**src/rtl/if_id_buffer_pkg.sv**
```systemverilog
// Shared pipeline definitions for the fetch/decode boundary.
// Holds the default datapath width, the canonical NOP encoding used wherever
// a stage must present "no instruction", and the IF/ID entry field widths.
package if_id_buffer_pkg;

  localparam int XLEN_DEFAULT = 32;
  localparam int INSTR_W      = 32;
  localparam int BEST_W       = 1;

  // addi x0, x0, 0
  localparam logic [INSTR_W-1:0] NOP_INSTRUCTION = 32'h0000_0013;

  // Packed width of one IF/ID entry: {pc, pc_plus_4, instruction, branch_estimation}.
  function automatic int entry_width(input int xlen);
    return 2 * xlen + INSTR_W + BEST_W;
  endfunction

endpackage

```
**src/rtl/if_id_buffer_if.sv**
```systemverilog
// Fetch/decode handshake bundle.
//   IF_* : fetch side  (valid/ready plus pc, pc_plus_4, instruction, estimate)
//   ID_* : decode side (valid/ready plus the head entry fields)
// modport slave  : the buffer (accepts IF_*, presents ID_*)
// modport master : the surrounding pipeline (drives IF_*, consumes ID_*)
interface if_id_buffer_if
  import if_id_buffer_pkg::*;
#(
  parameter int XLEN = XLEN_DEFAULT
) ();

  logic               IF_valid;
  logic               IF_ready;
  logic [XLEN-1:0]    IF_pc;
  logic [XLEN-1:0]    IF_pc_plus_4;
  logic [INSTR_W-1:0] IF_instruction;
  logic               IF_branch_estimation;

  logic               ID_valid;
  logic               ID_ready;
  logic [XLEN-1:0]    ID_pc;
  logic [XLEN-1:0]    ID_pc_plus_4;
  logic [INSTR_W-1:0] ID_instruction;
  logic               ID_branch_estimation;

  modport slave (
    input  IF_valid, IF_pc, IF_pc_plus_4, IF_instruction, IF_branch_estimation, ID_ready,
    output IF_ready, ID_valid, ID_pc, ID_pc_plus_4, ID_instruction, ID_branch_estimation
  );

  modport master (
    output IF_valid, IF_pc, IF_pc_plus_4, IF_instruction, IF_branch_estimation, ID_ready,
    input  IF_ready, ID_valid, ID_pc, ID_pc_plus_4, ID_instruction, ID_branch_estimation
  );

endinterface

```
**src/rtl/if_id_buffer_sync_fifo_flush.sv**
```systemverilog
// sync_fifo_flush: generic DEPTH x WIDTH synchronous FIFO.
//   clk, reset   : clock, synchronous active-high reset
//   flush        : synchronous discard of all entries (reset wins over flush)
//   wr_valid/wr_ready/wr_data : write handshake; wr_ready depends only on the
//                               registered count, never on rd_ready
//   rd_valid/rd_ready/rd_data : read handshake; rd_data is the head entry
//   count        : current number of stored entries
module sync_fifo_flush #(
  parameter int DEPTH = 2,
  parameter int WIDTH = 8
) (
  input  logic                     clk,
  input  logic                     reset,
  input  logic                     flush,
  input  logic                     wr_valid,
  output logic                     wr_ready,
  input  logic [WIDTH-1:0]         wr_data,
  output logic                     rd_valid,
  input  logic                     rd_ready,
  output logic [WIDTH-1:0]         rd_data,
  output logic [$clog2(DEPTH):0]   count
);

  localparam int AW = $clog2(DEPTH);
  localparam int CW = AW + 1;

  logic [WIDTH-1:0] mem [DEPTH];
  logic [AW-1:0]    wr_ptr;
  logic [AW-1:0]    rd_ptr;
  logic             push;
  logic             pop;

  // A full FIFO refuses a write even when a read happens in the same cycle,
  // which keeps wr_ready free of any path from rd_ready.
  assign wr_ready = (count < CW'(DEPTH));
  assign rd_valid = (count != '0);
  assign push     = wr_valid && wr_ready;
  assign pop      = rd_valid && rd_ready;
  assign rd_data  = mem[rd_ptr];

  // NOTE: state registers use non-blocking assignments so every flop samples
  // pre-edge values regardless of process evaluation order.
  always_ff @(posedge clk) begin
    if (reset || flush) begin
      wr_ptr <= '0;
      rd_ptr <= '0;
      count  <= '0;
    end else begin
      // Pointers are AW bits wide and DEPTH is a power of two, so they wrap
      // naturally; count separates full from empty.
      if (push) wr_ptr <= wr_ptr + AW'(1);
      if (pop)  rd_ptr <= rd_ptr + AW'(1);
      unique case ({push, pop})
        2'b10:   count <= count + CW'(1);
        2'b01:   count <= count - CW'(1);
        default: count <= count;
      endcase
    end
  end

  // NOTE: storage has no reset; stale contents are never observable because
  // rd_valid gates them, and leaving it unreset lets it map to plain RAM/flops
  // without a reset tree.
  always_ff @(posedge clk) begin
    if (push) mem[wr_ptr] <= wr_data;
  end

endmodule

```
**src/rtl/if_id_buffer.sv**
```systemverilog
// if_id_buffer: fetch-to-decode pipeline buffer.
// A small in-order FIFO between IF and ID so fetch can run ahead of decode
// stalls without a combinational stall path back to the PC.
//   clk       : clock
//   reset     : synchronous active-high reset (priority over flush)
//   flush     : discard all buffered entries on redirect
//   bus       : if_id_buffer_if.slave, IF_* in, ID_* out (NOP when empty)
//   occupancy : current entry count
module if_id_buffer
  import if_id_buffer_pkg::*;
#(
  parameter int XLEN  = XLEN_DEFAULT,
  parameter int DEPTH = 2
) (
  input  logic                   clk,
  input  logic                   reset,
  input  logic                   flush,
  if_id_buffer_if.slave          bus,
  output logic [$clog2(DEPTH):0] occupancy
);

  localparam int WIDTH = entry_width(XLEN);

  logic [WIDTH-1:0]   wr_data;
  logic [WIDTH-1:0]   head;
  logic               head_valid;
  logic [XLEN-1:0]    head_pc;
  logic [XLEN-1:0]    head_pc_plus_4;
  logic [INSTR_W-1:0] head_instruction;
  logic               head_estimation;

  assign wr_data = {bus.IF_pc, bus.IF_pc_plus_4, bus.IF_instruction, bus.IF_branch_estimation};

  sync_fifo_flush #(
    .DEPTH (DEPTH),
    .WIDTH (WIDTH)
  ) u_fifo (
    .clk      (clk),
    .reset    (reset),
    .flush    (flush),
    .wr_valid (bus.IF_valid),
    .wr_ready (bus.IF_ready),
    .wr_data  (wr_data),
    .rd_valid (head_valid),
    .rd_ready (bus.ID_ready),
    .rd_data  (head),
    .count    (occupancy)
  );

  assign {head_pc, head_pc_plus_4, head_instruction, head_estimation} = head;
  assign bus.ID_valid = head_valid;

  // Empty buffer presents a clean NOP bubble so stale storage never leaks
  // into decode.
  // NOTE: every output gets a default first, so no path can leave one
  // unassigned and infer a latch.
  always_comb begin
    bus.ID_pc                = '0;
    bus.ID_pc_plus_4         = '0;
    bus.ID_instruction       = NOP_INSTRUCTION;
    bus.ID_branch_estimation = 1'b0;
    if (head_valid) begin
      bus.ID_pc                = head_pc;
      bus.ID_pc_plus_4         = head_pc_plus_4;
      bus.ID_instruction       = head_instruction;
      bus.ID_branch_estimation = head_estimation;
    end
  end

endmodule

```
**src/flat_wrapper.sv**
```systemverilog
// flat-port wrapper written by rule: the top's interface ports become plain ports
module if_id_buffer_flat import if_id_buffer_pkg::*;
#(
  parameter int XLEN  = XLEN_DEFAULT,
  parameter int DEPTH = 2
)
  (clk, reset, flush, occupancy, bus_IF_valid, bus_IF_pc, bus_IF_pc_plus_4, bus_IF_instruction, bus_IF_branch_estimation, bus_ID_ready, bus_IF_ready, bus_ID_valid, bus_ID_pc, bus_ID_pc_plus_4, bus_ID_instruction, bus_ID_branch_estimation);
  if_id_buffer_if #(.XLEN(XLEN)) bus_i ();
  input  logic clk;
  input  logic reset;
  input  logic flush;
  output logic [$clog2(DEPTH):0] occupancy;
  input wire logic [$bits(bus_i.IF_valid)-1:0] bus_IF_valid;
  input wire logic [$bits(bus_i.IF_pc)-1:0] bus_IF_pc;
  input wire logic [$bits(bus_i.IF_pc_plus_4)-1:0] bus_IF_pc_plus_4;
  input wire logic [$bits(bus_i.IF_instruction)-1:0] bus_IF_instruction;
  input wire logic [$bits(bus_i.IF_branch_estimation)-1:0] bus_IF_branch_estimation;
  input wire logic [$bits(bus_i.ID_ready)-1:0] bus_ID_ready;
  output wire logic [$bits(bus_i.IF_ready)-1:0] bus_IF_ready;
  output wire logic [$bits(bus_i.ID_valid)-1:0] bus_ID_valid;
  output wire logic [$bits(bus_i.ID_pc)-1:0] bus_ID_pc;
  output wire logic [$bits(bus_i.ID_pc_plus_4)-1:0] bus_ID_pc_plus_4;
  output wire logic [$bits(bus_i.ID_instruction)-1:0] bus_ID_instruction;
  output wire logic [$bits(bus_i.ID_branch_estimation)-1:0] bus_ID_branch_estimation;
  assign bus_i.IF_valid = bus_IF_valid;
  assign bus_i.IF_pc = bus_IF_pc;
  assign bus_i.IF_pc_plus_4 = bus_IF_pc_plus_4;
  assign bus_i.IF_instruction = bus_IF_instruction;
  assign bus_i.IF_branch_estimation = bus_IF_branch_estimation;
  assign bus_i.ID_ready = bus_ID_ready;
  assign bus_IF_ready = bus_i.IF_ready;
  assign bus_ID_valid = bus_i.ID_valid;
  assign bus_ID_pc = bus_i.ID_pc;
  assign bus_ID_pc_plus_4 = bus_i.ID_pc_plus_4;
  assign bus_ID_instruction = bus_i.ID_instruction;
  assign bus_ID_branch_estimation = bus_i.ID_branch_estimation;
  if_id_buffer #(.XLEN(XLEN), .DEPTH(DEPTH)) u_core (.clk(clk), .reset(reset), .flush(flush), .bus(bus_i), .occupancy(occupancy));
endmodule
```
**config.mk**
```make
export PLATFORM = ihp-sg13g2
export DESIGN_NAME = if_id_buffer_flat
export DESIGN_NICKNAME = d
export VERILOG_FILES = /design/src/rtl/if_id_buffer_pkg.sv /design/src/rtl/if_id_buffer_if.sv /design/src/rtl/if_id_buffer_sync_fifo_flush.sv /design/src/rtl/if_id_buffer.sv /design/src/flat_wrapper.sv
export SDC_FILE = /design/constraint.sdc
export NUM_CORES = 1
export LEC_CHECK = 0
export BUFFER_PORTS_ARGS = -buffer_cell sg13g2_buf_4
export CAP_MARGIN = 20
export CORE_AREA = 20 20 281 284
export CTS_BUF_LIST = sg13g2_buf_4
export CTS_CLUSTER_SIZE = 4
export DETAILED_ROUTE_END_ITERATION = 16
export DIE_AREA = 0 0 301 304
export HOLD_SLACK_MARGIN = 0.05
export PLACE_DENSITY = 0.48
export SYNTH_ARGS = -nofsm -noshare
export SYNTH_HDL_FRONTEND = slang
export SYNTH_SLANG_ARGS = --single-unit
```
**constraint.sdc**
```tcl
create_clock -name clk -period 1.32 [get_ports clk]
set_input_delay 0.132 -clock clk [delete_from_list [all_inputs] [get_ports clk]]
set_output_delay 0.132 -clock clk [all_outputs]
set_load 0.01 [all_outputs]
```
### Yosys cells after proc, flatten, opt, wreduce, memory -nomap -nowiden

Memories as Yosys holds them, arrays and structs flattened. A register that Yosys moved wholly into a read port is not among the register bits.
Index checks and enable logic that the tools add are counted.

| storage, ports and cells | value |
|---|---|
| register bits after elaboration | 4 |
| bits in writable memories | 194 |
| input bits | 102 |
| output and inout port bits | 101 |
| word-level logic and storage cells | 25 |
| memories kept | 1 |

Memory list:

| name | words | bits a word | rd ports | clocked after memory_dff | wr ports | RTL line | source |
|---|---|---|---|---|---|---|---|
| u_core.u_fifo.mem | 2 | 97 | 1 | 1 | 1 | if_id_buffer_sync_fifo_flush.sv:27 | `logic [WIDTH-1:0] mem [DEPTH];` |

| cells by class | value |
|---|---|
| $add $sub $neg | 4 |
| order comparisons | 1 |
| equality and inequality tests | 2 |
| multiplexer cells | 9 |
| reductions and logical operators | 5 |

Operators with widths:

| operator | count |
|---|---|
| 32-bit two-way mux | 3 |
| 1-bit two-way mux | 5 |
| 2-bit one-hot mux with 2 select lines | 1 |
| 2-bit nonzero test | 2 |
| 1-bit adder, second input constant | 2 |
| 2-bit by 1-bit adder with 2-bit output, second input constant | 1 |
| 2-bit by 1-bit == test with 1-bit output, second input constant | 1 |
| 2-bit == test, second input constant | 1 |
| 1-bit logical AND | 2 |
| 2-bit < comparator, second input constant | 1 |
| 2-bit by 1-bit subtractor with 2-bit output, second input constant | 1 |
| 1-bit logical OR | 1 |

### Logic depth before layout (Yosys ltp)

Gate-level depths: netlist of the first run.

| logic depth | value |
|---|---|
| depth after elaboration | 4 |
| depth in mapped cells | 6 |
| gate-level depth less buffers | 3 |

### Cells and area by module

From an unflattened synthesis of the first run, not the netlist that was laid out.

| unflattened totals | value |
|---|---|
| cells, all modules | 653 |
| area total of the unflattened synthesis | 17146.0 um^2 |

By module, submodules not included:

| module | times used | cells each | area each (um^2) | seq. area each (um^2) |
|---|---|---|---|---|
| sync_fifo_flush | 1 | 545 | 15897.7 | 9748.8 |
| if_id_buffer | 1 | 108 | 1248.3 | 0.0 |

### Worst setup path after synthesis of the first run

OpenSTA, ideal clock, no wires.

| path | value |
|---|---|
| kind | reg2reg |
| start | register u_core.u_fifo.count[1] |
| end | memory u_core.u_fifo.mem[0][45] in the netlist's numbering |
| setup time | 122 ps |
| data arrival time | 842 ps |
| required time | 1198 ps |
| slack | 357 ps |
| cell stages (with the launch flop) | 7 |
| buffers on the path | 3 |
| period minus slack after synthesis | 963 ps |
| cells stage by stage | dfrbpq_1 -> nand2b_2 -> nor2_2 -> buf_8 -> buf_16 -> buf_16 -> mux2_1 |

| between the ends | value |
|---|---|
| cells in the longest elaborated chain, start to end | 4 |

Ends and longest elaborated chain:

| item | RTL line | source |
|---|---|---|
| start: declaration | if_id_buffer_sync_fifo_flush.sv:21 | `output logic [$clog2(DEPTH):0] count` |
| start signal: assignment | if_id_buffer_sync_fifo_flush.sv:54 | `2'b10: count <= count + CW'(1);` |
| start signal: assignment | if_id_buffer_sync_fifo_flush.sv:55 | `2'b01: count <= count - CW'(1);` |
| start signal: assignment | if_id_buffer_sync_fifo_flush.sv:56 | `default: count <= count;` |
| 2-bit < comparator | if_id_buffer_sync_fifo_flush.sv:35 | `assign wr_ready = (count < CW'(DEPTH));` |
| 1-bit logical AND | if_id_buffer_sync_fifo_flush.sv:37 | `assign push = wr_valid && wr_ready;` |
| 1-bit two-way mux | if_id_buffer_sync_fifo_flush.sv:65 | `if (push) mem[wr_ptr] <= wr_data;` |
| 1-bit two-way mux (not written as such) | if_id_buffer_sync_fifo_flush.sv:65 |  |
| end: declaration | if_id_buffer_sync_fifo_flush.sv:27 |  |

No other way between the ends.

==> impl_summary.txt, run 1 <==
----------------------------------------------------
[Synthesis]
  Number of flip-flops and latches in the synthesized netlist ... 199
  Share of synthesized area occupied by flip-flops and latches ... 0.581
  Library cell with the largest summed area after synthesis ... dfrbpq_1
  Number of unique standard cell types used by synthesis ... 22
  Number of synthesis warnings ... 1
  Prevailing post-synth register cell ... dfrbpq_1
  Most area-consuming cells after synthesis ... dfrbpq_1, mux2_1, nand2b_1
  Mapped cell area ... 16800 sq um
  Gate Count Post-Synth ... 762
  Mean instance size in the synthesized netlist ... 22.0 sq um
  Top-area cell type share of the netlist area ... 0.581

[Timing]
  Final setup violation count ... 46
  Pins over their fanout limit ... 1
  Clock Skew ... 5.92 ps
  Measured slew at the worst slew-check pin ... 266 ps
  Highest achievable clock rate ... 722 MHz
  Slew HR ... 0.894
  Post-route minimum period ... 1390 ps
  RSZ-0062 raised after global routing ... yes
  Final slew viol count ... 0
  Hold Violations, Final ... 0
  Share of the clock period used by the worst path ... 1.05
  Post-Route Setup TNS ... -1310 ps
  Final setup slack of the worst path ... -65.0 ps

[Job]
  MaxCap Viol Count ... 0

[Power]
  Peak supply drop ... 9210 uV
  Power Density ... 577 nW/um^2
  Leakage power total ... 2.89 uW
  Clock network power share ... 0.195
  Combinational share of power ... 0.135
  P_int ... 12200 uW
  Switching power summed over all nets ... 2550 uW
  Switching power as a share of total power ... 0.172
  Sequential share of power ... 0.671
  Tot Pwr ... 14800 uW

[Placed design]
  # placed instances ... 1208
  Placer Congestion ... 0.525
  Setup WS pre-CTS ... -53.2 ps
  Number of buffer cells added on primary ports ... 202
  HPWL Detailed ... 28.1 mm

[Floorplanning]
  Die outline area ... 91500 sq um
  Die width ... 301 um
  I/O pin cnt ... 203
  Die height ... 304 um
  Tap Count ... 0
  Initial core utilization ... 0.247
  Number of rows created at floorplan ... 69
  Core ar. ... 68000 sq um

[Detailed routing]
  Initial detailed-routing violation count ... 167
  Remaining antenna violation count after routing ... 0
  Per-cell via count in the routed design ... 4.91
  Total wirelength of the detailed-routed design ... 36.5 mm
  Number of search-and-repair iterations in the first detailed-routing pass ... 4
  Wire length per cell ... 26.6 um
  Via Count ... 6752
  DR DRC count ... 0

[Clock network]
  CTS HTree Levels ... 5
  CTS tree ... built
  TritonCTS Sinks ... 199
  Clock tree root driver cell ... buf_4
  Post-CTS clock slew at the launch and capture registers of the worst setup and hold paths ... 50 ps
  Maximum number of buffers from clock root to sink ... 3
  Number of buffers added by the clock tree synthesis step ... 49
  Clock insertion delay at the later pin of the skew report ... 410 ps

[Final layout]
  Post-layout net count ... 1471
  Count of non-filler cells in the finished layout ... 1374
  Seq. cell area ... 9750 sq um
  Layout Utilization ... 0.377
  Fill cells ... 4136
  Multi-input gate area in the final layout ... 6640 sq um
  Antenna diode count ... 0
  Synthesis-to-layout area growth ... 52.5%
  Fraction of final layout cells with drive strength greater than 1 ... 0.306

[Worst setup path]
  Worst endpoint required time ... 1190 ps
  Setup CP Type ... flip-flop to output port
  Highest fanout seen on the critical path ... 7
  Arrival time worst endpoint ... 1250 ps
  Startpoint types ... flip-flop
  Critical path capture point type ... output port

[Global routing]
  Vias in the first global route ... 7647
  Most used routing layer in global routing ... Metal2
  Global routing Metal3 resource utilization ... 0.0899
  Gr usage total ... 0.0526
  Metal2 GRT Util ... 0.123
  Grt Metal4 use ... 0
  Pin count of the biggest net entering global routing ... 17
  Global-route wire length before repair ... 54.7 mm
  Number of antenna violations at the first check in global routing ... 0
  Global-route congestion overflow total ... 0

[Hold path]
  Worst min-delay path category ... primary input to flip-flop

[Run status]
  Result of the run ... finished with violations
  Violated checks ... fanout limit, setup timing

----------------------------------------------------
-- path summary, 6_finish.rpt --
path | endpoint | slack (ps) | cells after the start | from
max | bus_ID_instruction[0] | -70 | 7 | flip-flop
max reg2reg | u_core.u_fifo.mem[0][28] | 80 | 7 | u_core.u_fifo.count[1]
min | u_core.u_fifo.mem[1][47] | 280 | 3 | bus_IF_pc_plus_4[14]
min reg2reg | u_core.u_fifo.mem[1][82] | 320 | 1 | u_core.u_fifo.mem[1][82]
-- repair_timing --
item,4_1_cts,5_1_grt
pin swaps,43,17
endpoints found under the hold margin,199,0
endpoints found under the setup margin,98,103
resized for setup,196,43
hold buffers,102,0
setup buffers,6,3
-- final cells by class --
class	count	share of cell area
clock buffer	49	0.0278
clock inverter	7	0.00149
inverter	2	0.000709
multi-input combinational	504	0.259
sequential	199	0.381
tie	199	0.0564
timing repair buffer	414	0.273
-- cell usage in the layout, fill, tap and decap left out, drive strengths merged, types with 4 or more instances in the layout --
cell / synthesis / routed
a21oi: 95 / 95
nand3: 4 / 4
nand2: 97 / 97
nor2: 6 / 6
nand2b: 99 / 99
dfrbpq: 199 / 199
dlygate4sd3: 0 / 102
buf: 56 / 361
tiehi: 1 / 199
mux2: 195 / 195
inv: 2 / 9
-- cell families (layout without fill, tap and decap cells) --
kind of cell,count (synthesis),in the layout,synth area share
multiplexers,195,195,0.211
buffers and inverters,58,472,0.0507
AO/OA/AOI/OAI,98,98,0.0531
other,1,199,0.000432
XOR/XNOR,2,2,0.00173
flip-flops,199,199,0.581
AND/OR/NAND/NOR,209,209,0.102
-- synthesized netlist by cell type, drive strengths merged (2+ instances only) --
master	n
a21oi	95
buf	56
dfrbpq	199
inv	2
mux2	195
nand2	97
nand2b	99
nand3	4
nor2	6
nor2b	2
o21ai	2
xor2	2
-- stage by stage --
stage	hold slack, ps	area (sq um)
after global placement	309	21400
after global routing	211	25600
after detailed placement	310	21400
after floorplan	260	18200
final	285	25600
after CTS	237	25300
-- flip-flops by register name, indices dropped and copies added, names as in the netlist, named ones only --
signal                count
u_core.u_fifo.count       2
u_core.u_fifo.mem       194
u_core.u_fifo.rd_ptr      1
u_core.u_fifo.wr_ptr      1
-- critical path: stages, from the launching register on --
cell      delay [ps]
dfrbpq_2         210
buf_8            100
buf_8             80
buf_16            70
buf_16            70
nand2b_1          60
nand3_1          120
buf_4            110
-- power by group through the flow --
| stage | combinational, uW | sequential [uW] | clock (uW) |
|---|---|---|---|
| final | 1990 | 9910 | 2880 |
| after global routing | 2160 | 9980 | 3260 |
| after CTS | 1960 | 9910 | 3000 |
| after detailed placement | 1600 | 10000 | 0 |
| after global placement | 1590 | 10000 | 0 |
| after floorplan | 1100 | 9880 | 0 |
-- layer usage --
metal,vias to the layer above,wire [um],part of all wire
Metal1,3771,-,-
Metal2,2969,19400,0.53
Metal3,12,17100,0.47
Metal4,0,55,0.0015
Metal5,-,0,0
Note: power is estimated with default switching activity, not from simulation.
==> inputs of run 2 (changes only) <==
--- a/config.mk
+++ b/config.mk
@@ -7,13 +7,13 @@
 export LEC_CHECK = 0
 export BUFFER_PORTS_ARGS = -buffer_cell sg13g2_buf_4
 export CAP_MARGIN = 20
-export CORE_AREA = 20 20 281 284
+export CORE_AREA = 20 20 215 218
 export CTS_BUF_LIST = sg13g2_buf_4
 export CTS_CLUSTER_SIZE = 4
 export DETAILED_ROUTE_END_ITERATION = 16
-export DIE_AREA = 0 0 301 304
+export DIE_AREA = 0 0 235 238
 export HOLD_SLACK_MARGIN = 0.05
-export PLACE_DENSITY = 0.48
+export PLACE_DENSITY = 0.77
 export SYNTH_ARGS = -nofsm -noshare
 export SYNTH_HDL_FRONTEND = slang
 export SYNTH_SLANG_ARGS = --single-unit
==> constraint.sdc (replaced) <==
create_clock -name clk -period 1.16 [get_ports clk]
set_input_delay 0.116 -clock clk [delete_from_list [all_inputs] [get_ports clk]]
set_output_delay 0.116 -clock clk [all_outputs]
set_load 0.01 [all_outputs]
==> impl_summary.txt, run 2 (synthesis gave the netlist of run 1 again) <==
----------------------------------------------------
[Timing]
  Final setup violation count ... 97 (+110%)
  Pins over their fanout limit ... 1 (unchanged)
  Clock Skew ... 7.11 ps (+1.19 ps)
  Measured slew at the worst slew-check pin ... 146 ps (-121 ps)
  Share of the clock period used by the worst path ... 1.15
  Slew HR ... 0.942 (+0.0481)
  Post-Route Setup TNS ... -9030 ps (-7720 ps)
  Post-Route Hold Slack ... 294 ps (+9.06 ps)
  Final setup slack of the worst path ... -170 ps (-104 ps)
  RSZ-0062 raised after global routing ... yes
  Highest achievable clock rate ... 752 MHz
  Post-route minimum period ... 1330 ps
  Final slew viol count ... 0 (unchanged)
  Hold Violations, Final ... 0 (unchanged)

[Global routing]
  Number of antenna violations at the first check in global routing ... 0 (unchanged)
  Global-route wire length before repair ... 55.8 mm (+2.2%)
  Pin count of the biggest net entering global routing ... 17 (unchanged)
  Gr usage total ... 0.0862 (+0.0336)
  Vias in the first global route ... 7716 (+0.90%)
  Global-route congestion overflow total ... 0 (unchanged)

[Clock network]
  TritonCTS Sinks ... 199 (unchanged)
  Clock insertion delay at the later pin of the skew report ... 390 ps (-20 ps)
  CTS tree ... built
  Maximum number of buffers from clock root to sink ... 3 (unchanged)
  Clock tree root driver cell ... buf_4
  CTS HTree Levels ... 5 (unchanged)
  Post-CTS clock slew at the launch and capture registers of the worst setup and hold paths ... 50 ps (about the same)
  Number of buffers added by the clock tree synthesis step ... 49 (unchanged)

[Detailed routing]
  Total wirelength of the detailed-routed design ... 36.8 mm (+0.88%)
  Per-cell via count in the routed design ... 5.08 (+3.3%)
  DR DRC count ... 0 (unchanged)
  Via Count ... 6925 (+2.6%)
  Wire length per cell ... 27.0 um (+1.6%)
  Initial detailed-routing violation count ... 251 (+50%)
  Remaining antenna violation count after routing ... 0 (unchanged)
  Number of search-and-repair iterations in the first detailed-routing pass ... 4 (unchanged)

[Worst setup path]
  Setup CP Type ... flip-flop to output port
  Startpoint types ... flip-flop
  Highest fanout seen on the critical path ... 7 (unchanged)
  Critical path capture point type ... output port
  Worst endpoint required time ... 1040 ps (-150 ps)
  Arrival time worst endpoint ... 1210 ps (-40 ps)

[Power]
  Power Density ... 653 nW/um^2 (+13%)
  Peak supply drop ... 14400 uV (+56%)
  Leakage power total ... 1.02 uW (-65%)

[Floorplanning]
  I/O pin cnt ... 203 (unchanged)
  Die height ... 238 um (-22%)
  Core ar. ... 37500 sq um (-45%)
  Die width ... 235 um (-22%)
  Die outline area ... 55900 sq um (-39%)
  Initial core utilization ... 0.448 (+0.201)
  Tap Count ... 0 (unchanged)
  Number of rows created at floorplan ... 51 (-26%)

[Final layout]
  Number of flip-flops under the largest register name ... 194 (unchanged)
  Antenna diode count ... 0 (unchanged)
  Fill cells ... 1566 (-62%)
  Post-layout net count ... 1461 (-0.68%)
  Synthesis-to-layout area growth ... 53.7%
  Most frequent standard cell in the layout excluding fill and tap cells ... buf_4
  Register with the most flip-flops ... u_core.u_fifo.mem
  Highest-count cells in the layout ignoring fill and taps ... buf_4, tiehi, dfrbpq_1, mux2_1, dlygate4sd3_1
  Largest regs ... u_core.u_fifo.mem: 194 flops, u_core.u_fifo.count: 2 flops
  Fraction of final layout cells with drive strength greater than 1 ... 0.318 (+0.0125)

[Run status]
  Result of the run ... finished with violations
  Violated checks ... fanout limit, setup timing

[Job]
  MaxCap Viol Count ... 0 (unchanged)

[Placed design]
  Number of buffer cells added on primary ports ... 202 (unchanged)
  Placer Congestion ... 0.555 (+5.8%)
  HPWL Detailed ... 25.6 mm (-8.7%)
  Setup WS pre-CTS ... 45.8 ps (+99.1 ps)

[Hold path]
  Worst min-delay path category ... primary input to flip-flop

----------------------------------------------------
[run 2: cell types whose count changed in the layout (fill, tap and decap cells not counted), sizes merged]
cell,previous run,this run
buf,361,352
dlygate4sd3,102,101
[run 2: area by class of cell]
cell class | instances | area, sq um | area share
Timing Repair Buffer | 404 | 7160 | 0.277
Inverter | 2 | 25.4 | 0.000985
Multi-Input combinational cell | 504 | 6660 | 0.258
Clock inverter | 7 | 38.1 | 0.00148
Clock buffer | 49 | 711 | 0.0276
Tie cell | 199 | 1440 | 0.0560
Sequential cell | 199 | 9750 | 0.378
[run 2: path summary, 6_finish.rpt]
| check | start | end | slack (ps) | cells after the start |
|---|---|---|---|---|
| hold / removal | bus_IF_pc_plus_4[14] | u_core.u_fifo.mem[0][47] | 290 | 3 |
| setup / recovery | flip-flop | bus_ID_pc[16] | -170 | 6 |
| setup reg to reg | u_core.u_fifo.count[1] | u_core.u_fifo.mem[1][10] | 70 | 7 |
| hold reg to reg | u_core.u_fifo.mem[0][82] | u_core.u_fifo.mem[0][82] | 320 | 1 |
[run 2: metrics by stage]
stage	cells	total power [uW]	instance area [sq um]	utilization
2_1_floorplan	960	12500	18200	-
3_3_place_gp	1197	13100	21300	0.569
3_5_place_dp	1197	13200	21300	0.569
4_1_cts	1360	16800	25500	0.680
5_1_grt	1364	17500	25800	0.688
6_report	1364	16800	25800	0.688
[run 2: power breakdown]
group	internal, uW	switching (uW)	total [uW]
registers	10800	473	11300
logic	1520	799	2320
clock network	1570	1630	3200
total	13900	2900	16800
[run 2: worst max-delay path, cell delays in order, from the launching register on]
cell,delay (ps)
dfrbpq_2,220
buf_8,110
buf_16,80
buf_8,70
nand2b_1,120
a21oi_2,110
buf_8,90
[run 2: repair_timing]
| item | 4_1_cts | 5_1_grt |
|---|---|---|
| setup endpoints to repair | 98 | 160 |
| hold endpoints to repair | 199 | 0 |
| hold buffers | 101 | 0 |
| cloned | 0 | 0 |
| setup buffers | 6 | 4 |
| pin swaps | 58 | 15 |
| gates resized for setup | 233 | 42 |
[run 2: metal layers]
metal,share of wire,track usage,wire length [um]
Metal3,0.41,0.131,15300
Metal2,0.58,0.222,21200
Metal5,0,0,0
Metal4,0.0082,0.000231,301
==> inputs of run 3 (changes only) <==
--- a/config.mk
+++ b/config.mk
@@ -13,7 +13,7 @@
 export DETAILED_ROUTE_END_ITERATION = 16
 export DIE_AREA = 0 0 235 238
 export HOLD_SLACK_MARGIN = 0.05
-export PLACE_DENSITY = 0.77
+export PLACE_DENSITY = 0.74
 export SYNTH_ARGS = -nofsm -noshare
 export SYNTH_HDL_FRONTEND = slang
 export SYNTH_SLANG_ARGS = --single-unit
==> constraint.sdc (replaced) <==
create_clock -name clk -period 1.4 [get_ports clk]
set_input_delay 0.14 -clock clk [delete_from_list [all_inputs] [get_ports clk]]
set_output_delay 0.14 -clock clk [all_outputs]
set_load 0.01 [all_outputs]
==> impl_summary.txt, run 3 (synthesis gave the netlist of run 1 again) <==
----------------------------------------------------
[Final layout]
  Highest-count cells in the layout ignoring fill and taps ... buf_4, tiehi, dfrbpq_1, mux2_1, dlygate4sd3_1
  Fraction of final layout cells with drive strength greater than 1 ... 0.282 (-0.0358)
  Register with the most flip-flops ... u_core.u_fifo.mem
  Post-layout net count ... 1471 (+0.68%)
  Fill cells ... 1673 (+6.8%)
  Antenna diode count ... 0 (unchanged)
  Largest regs ... u_core.u_fifo.mem: 194 flops, u_core.u_fifo.count: 2 flops
  Number of flip-flops under the largest register name ... 194 (unchanged)
  Synthesis-to-layout area growth ... 47.3%
  Most frequent standard cell in the layout excluding fill and tap cells ... buf_4

[Timing]
  Post-route minimum period ... 1320 ps
  Pins over their fanout limit ... 1 (unchanged)
  Highest achievable clock rate ... 756 MHz
  Slew HR ... 0.898 (-0.0436)
  Clock Skew ... 7.21 ps (+0.101 ps)
  Hold Violations, Final ... 0 (unchanged)
  RSZ-0062 raised after global routing ... yes
  Final slew viol count ... 0 (unchanged)
  Share of the clock period used by the worst path ... 0.945
  Final setup slack of the worst path ... 76.4 ps (+246 ps)
  Measured slew at the worst slew-check pin ... 255 ps (+109 ps)
  Final setup violation count ... 0 (-100%)

[Global routing]
  Global-route wire length before repair ... 52.0 mm (-6.9%)
  Number of antenna violations at the first check in global routing ... 0 (unchanged)
  Gr usage total ... 0.0802 (-0.00597)
  Global-route congestion overflow total ... 0 (unchanged)
  Vias in the first global route ... 7539 (-2.3%)
  Pin count of the biggest net entering global routing ... 17 (unchanged)

[Detailed routing]
  Per-cell via count in the routed design ... 5.04 (-0.70%)
  Via Count ... 6927 (+0.029%)
  Initial detailed-routing violation count ... 284 (+13%)
  DR DRC count ... 0 (unchanged)
  Wire length per cell ... 25.8 um (-4.6%)
  Total wirelength of the detailed-routed design ... 35.4 mm (-3.9%)
  Number of search-and-repair iterations in the first detailed-routing pass ... 4 (unchanged)
  Remaining antenna violation count after routing ... 0 (unchanged)

[Placed design]
  Placer Congestion ... 0.547 (-1.4%)
  Number of buffer cells added on primary ports ... 202 (unchanged)
  Setup WS pre-CTS ... 153 ps (+107 ps)
  HPWL Detailed ... 25.5 mm (-0.56%)

[Floorplanning]
  Tap Count ... 0 (unchanged)
  Die outline area ... 55900 sq um (unchanged)
  I/O pin cnt ... 203 (unchanged)
  Initial core utilization ... 0.448 (unchanged)
  Die height ... 238 um (unchanged)
  Core ar. ... 37500 sq um (unchanged)
  Die width ... 235 um (unchanged)
  Number of rows created at floorplan ... 51 (unchanged)

[Clock network]
  CTS HTree Levels ... 5 (unchanged)
  Maximum number of buffers from clock root to sink ... 3 (unchanged)
  Clock insertion delay at the later pin of the skew report ... 400 ps (about the same)
  Post-CTS clock slew at the launch and capture registers of the worst setup and hold paths ... 50 ps (about the same)
  Clock tree root driver cell ... buf_4
  TritonCTS Sinks ... 199 (unchanged)
  CTS tree ... built
  Number of buffers added by the clock tree synthesis step ... 49 (unchanged)

[Job]
  MaxCap Viol Count ... 0 (unchanged)

[Power]
  Peak supply drop ... 9940 uV (-31%)
  Power Density ... 558 nW/um^2 (-15%)
  Tot Pwr ... 13800 uW (-18%)
  Leakage power total ... 1.04 uW (+2.1%)

[Worst setup path]
  Setup CP Type ... flip-flop to output port
  Worst endpoint required time ... 1260 ps (+220 ps)
  Arrival time worst endpoint ... 1180 ps (-30 ps)
  Highest fanout seen on the critical path ... 8 (+1)
  Startpoint types ... flip-flop
  Critical path capture point type ... output port

[Run status]
  Violated checks ... fanout limit
  Result of the run ... finished with violations

[Hold path]
  Worst min-delay path category ... primary input to flip-flop

----------------------------------------------------
run 3: cell types whose count changed in the layout (fill, tap and decap cells not counted), sizes merged:
cell,before,now
dlygate4sd3,101,102
buf,352,361
run 3: report_power, final:
group | switching (uW) | internal [uW] | total [uW]
logic | 620 | 1160 | 1780
registers | 378 | 8990 | 9360
clock network | 1340 | 1300 | 2640
total | 2340 | 11400 | 13800
run 3: layout make-up:
class | instances | area (sq um) | area share
multi-input cells | 504 | 6520 | 0.264
clock buffers | 49 | 711 | 0.0288
clock inverters | 7 | 38.1 | 0.00154
repair buffers | 414 | 6230 | 0.252
inverters | 2 | 12.7 | 0.000514
flip-flops and latches | 199 | 9750 | 0.395
tie cells | 199 | 1440 | 0.0584
run 3: final timing paths:
path	start	end	slack, ps	cells after the start
worst min-delay path	bus_IF_pc_plus_4[4]	u_core.u_fifo.mem[1][37]	310	3
worst min register to register	u_core.u_fifo.mem[1][22]	u_core.u_fifo.mem[1][22]	320	1
worst max-delay path	flip-flop	bus_ID_pc[19]	80	6
worst max register to register	u_core.u_fifo.count[1]	u_core.u_fifo.mem[0][32]	110	6
run 3: critical path, cell delays in order (launching register included):
cell	delay, ps
dfrbpq_2	200
buf_8	90
buf_8	90
buf_8	80
nand2b_1	100
a21oi_2	100
buf_4	110
run 3: metrics by stage:
stage               utilization  TNS [ps]  instance area, sq um  hold WS (ps)  cells
floorplan                     -         0                 18200           268    960
global placement          0.565         0                 21200           308   1205
detailed placement        0.565         0                 21200           310   1205
finish                    0.660         0                 24700           313   1374
global route              0.660      -579                 24700           253   1374
CTS                       0.633     -90.4                 23700           284   1363
run 3: timing repair:
| action | CTS | global route |
|---|---|---|
| pin swaps | 0 | 30 |
| gates resized for setup | 47 | 139 |
| hold endpoints to repair | 199 | 0 |
| setup buffers | 0 | 11 |
| setup endpoints to repair | 86 | 89 |
| hold buffers | 102 | 0 |
run 3: layer usage:
layer / up-vias / track usage / wire length, um
Metal3: 69 / 0.131 / 15500
Metal2: 3083 / 0.196 / 19400
Metal1: 3775 / - / -
Metal4: 0 / 0 / 423
Metal5: - / 0 / 0
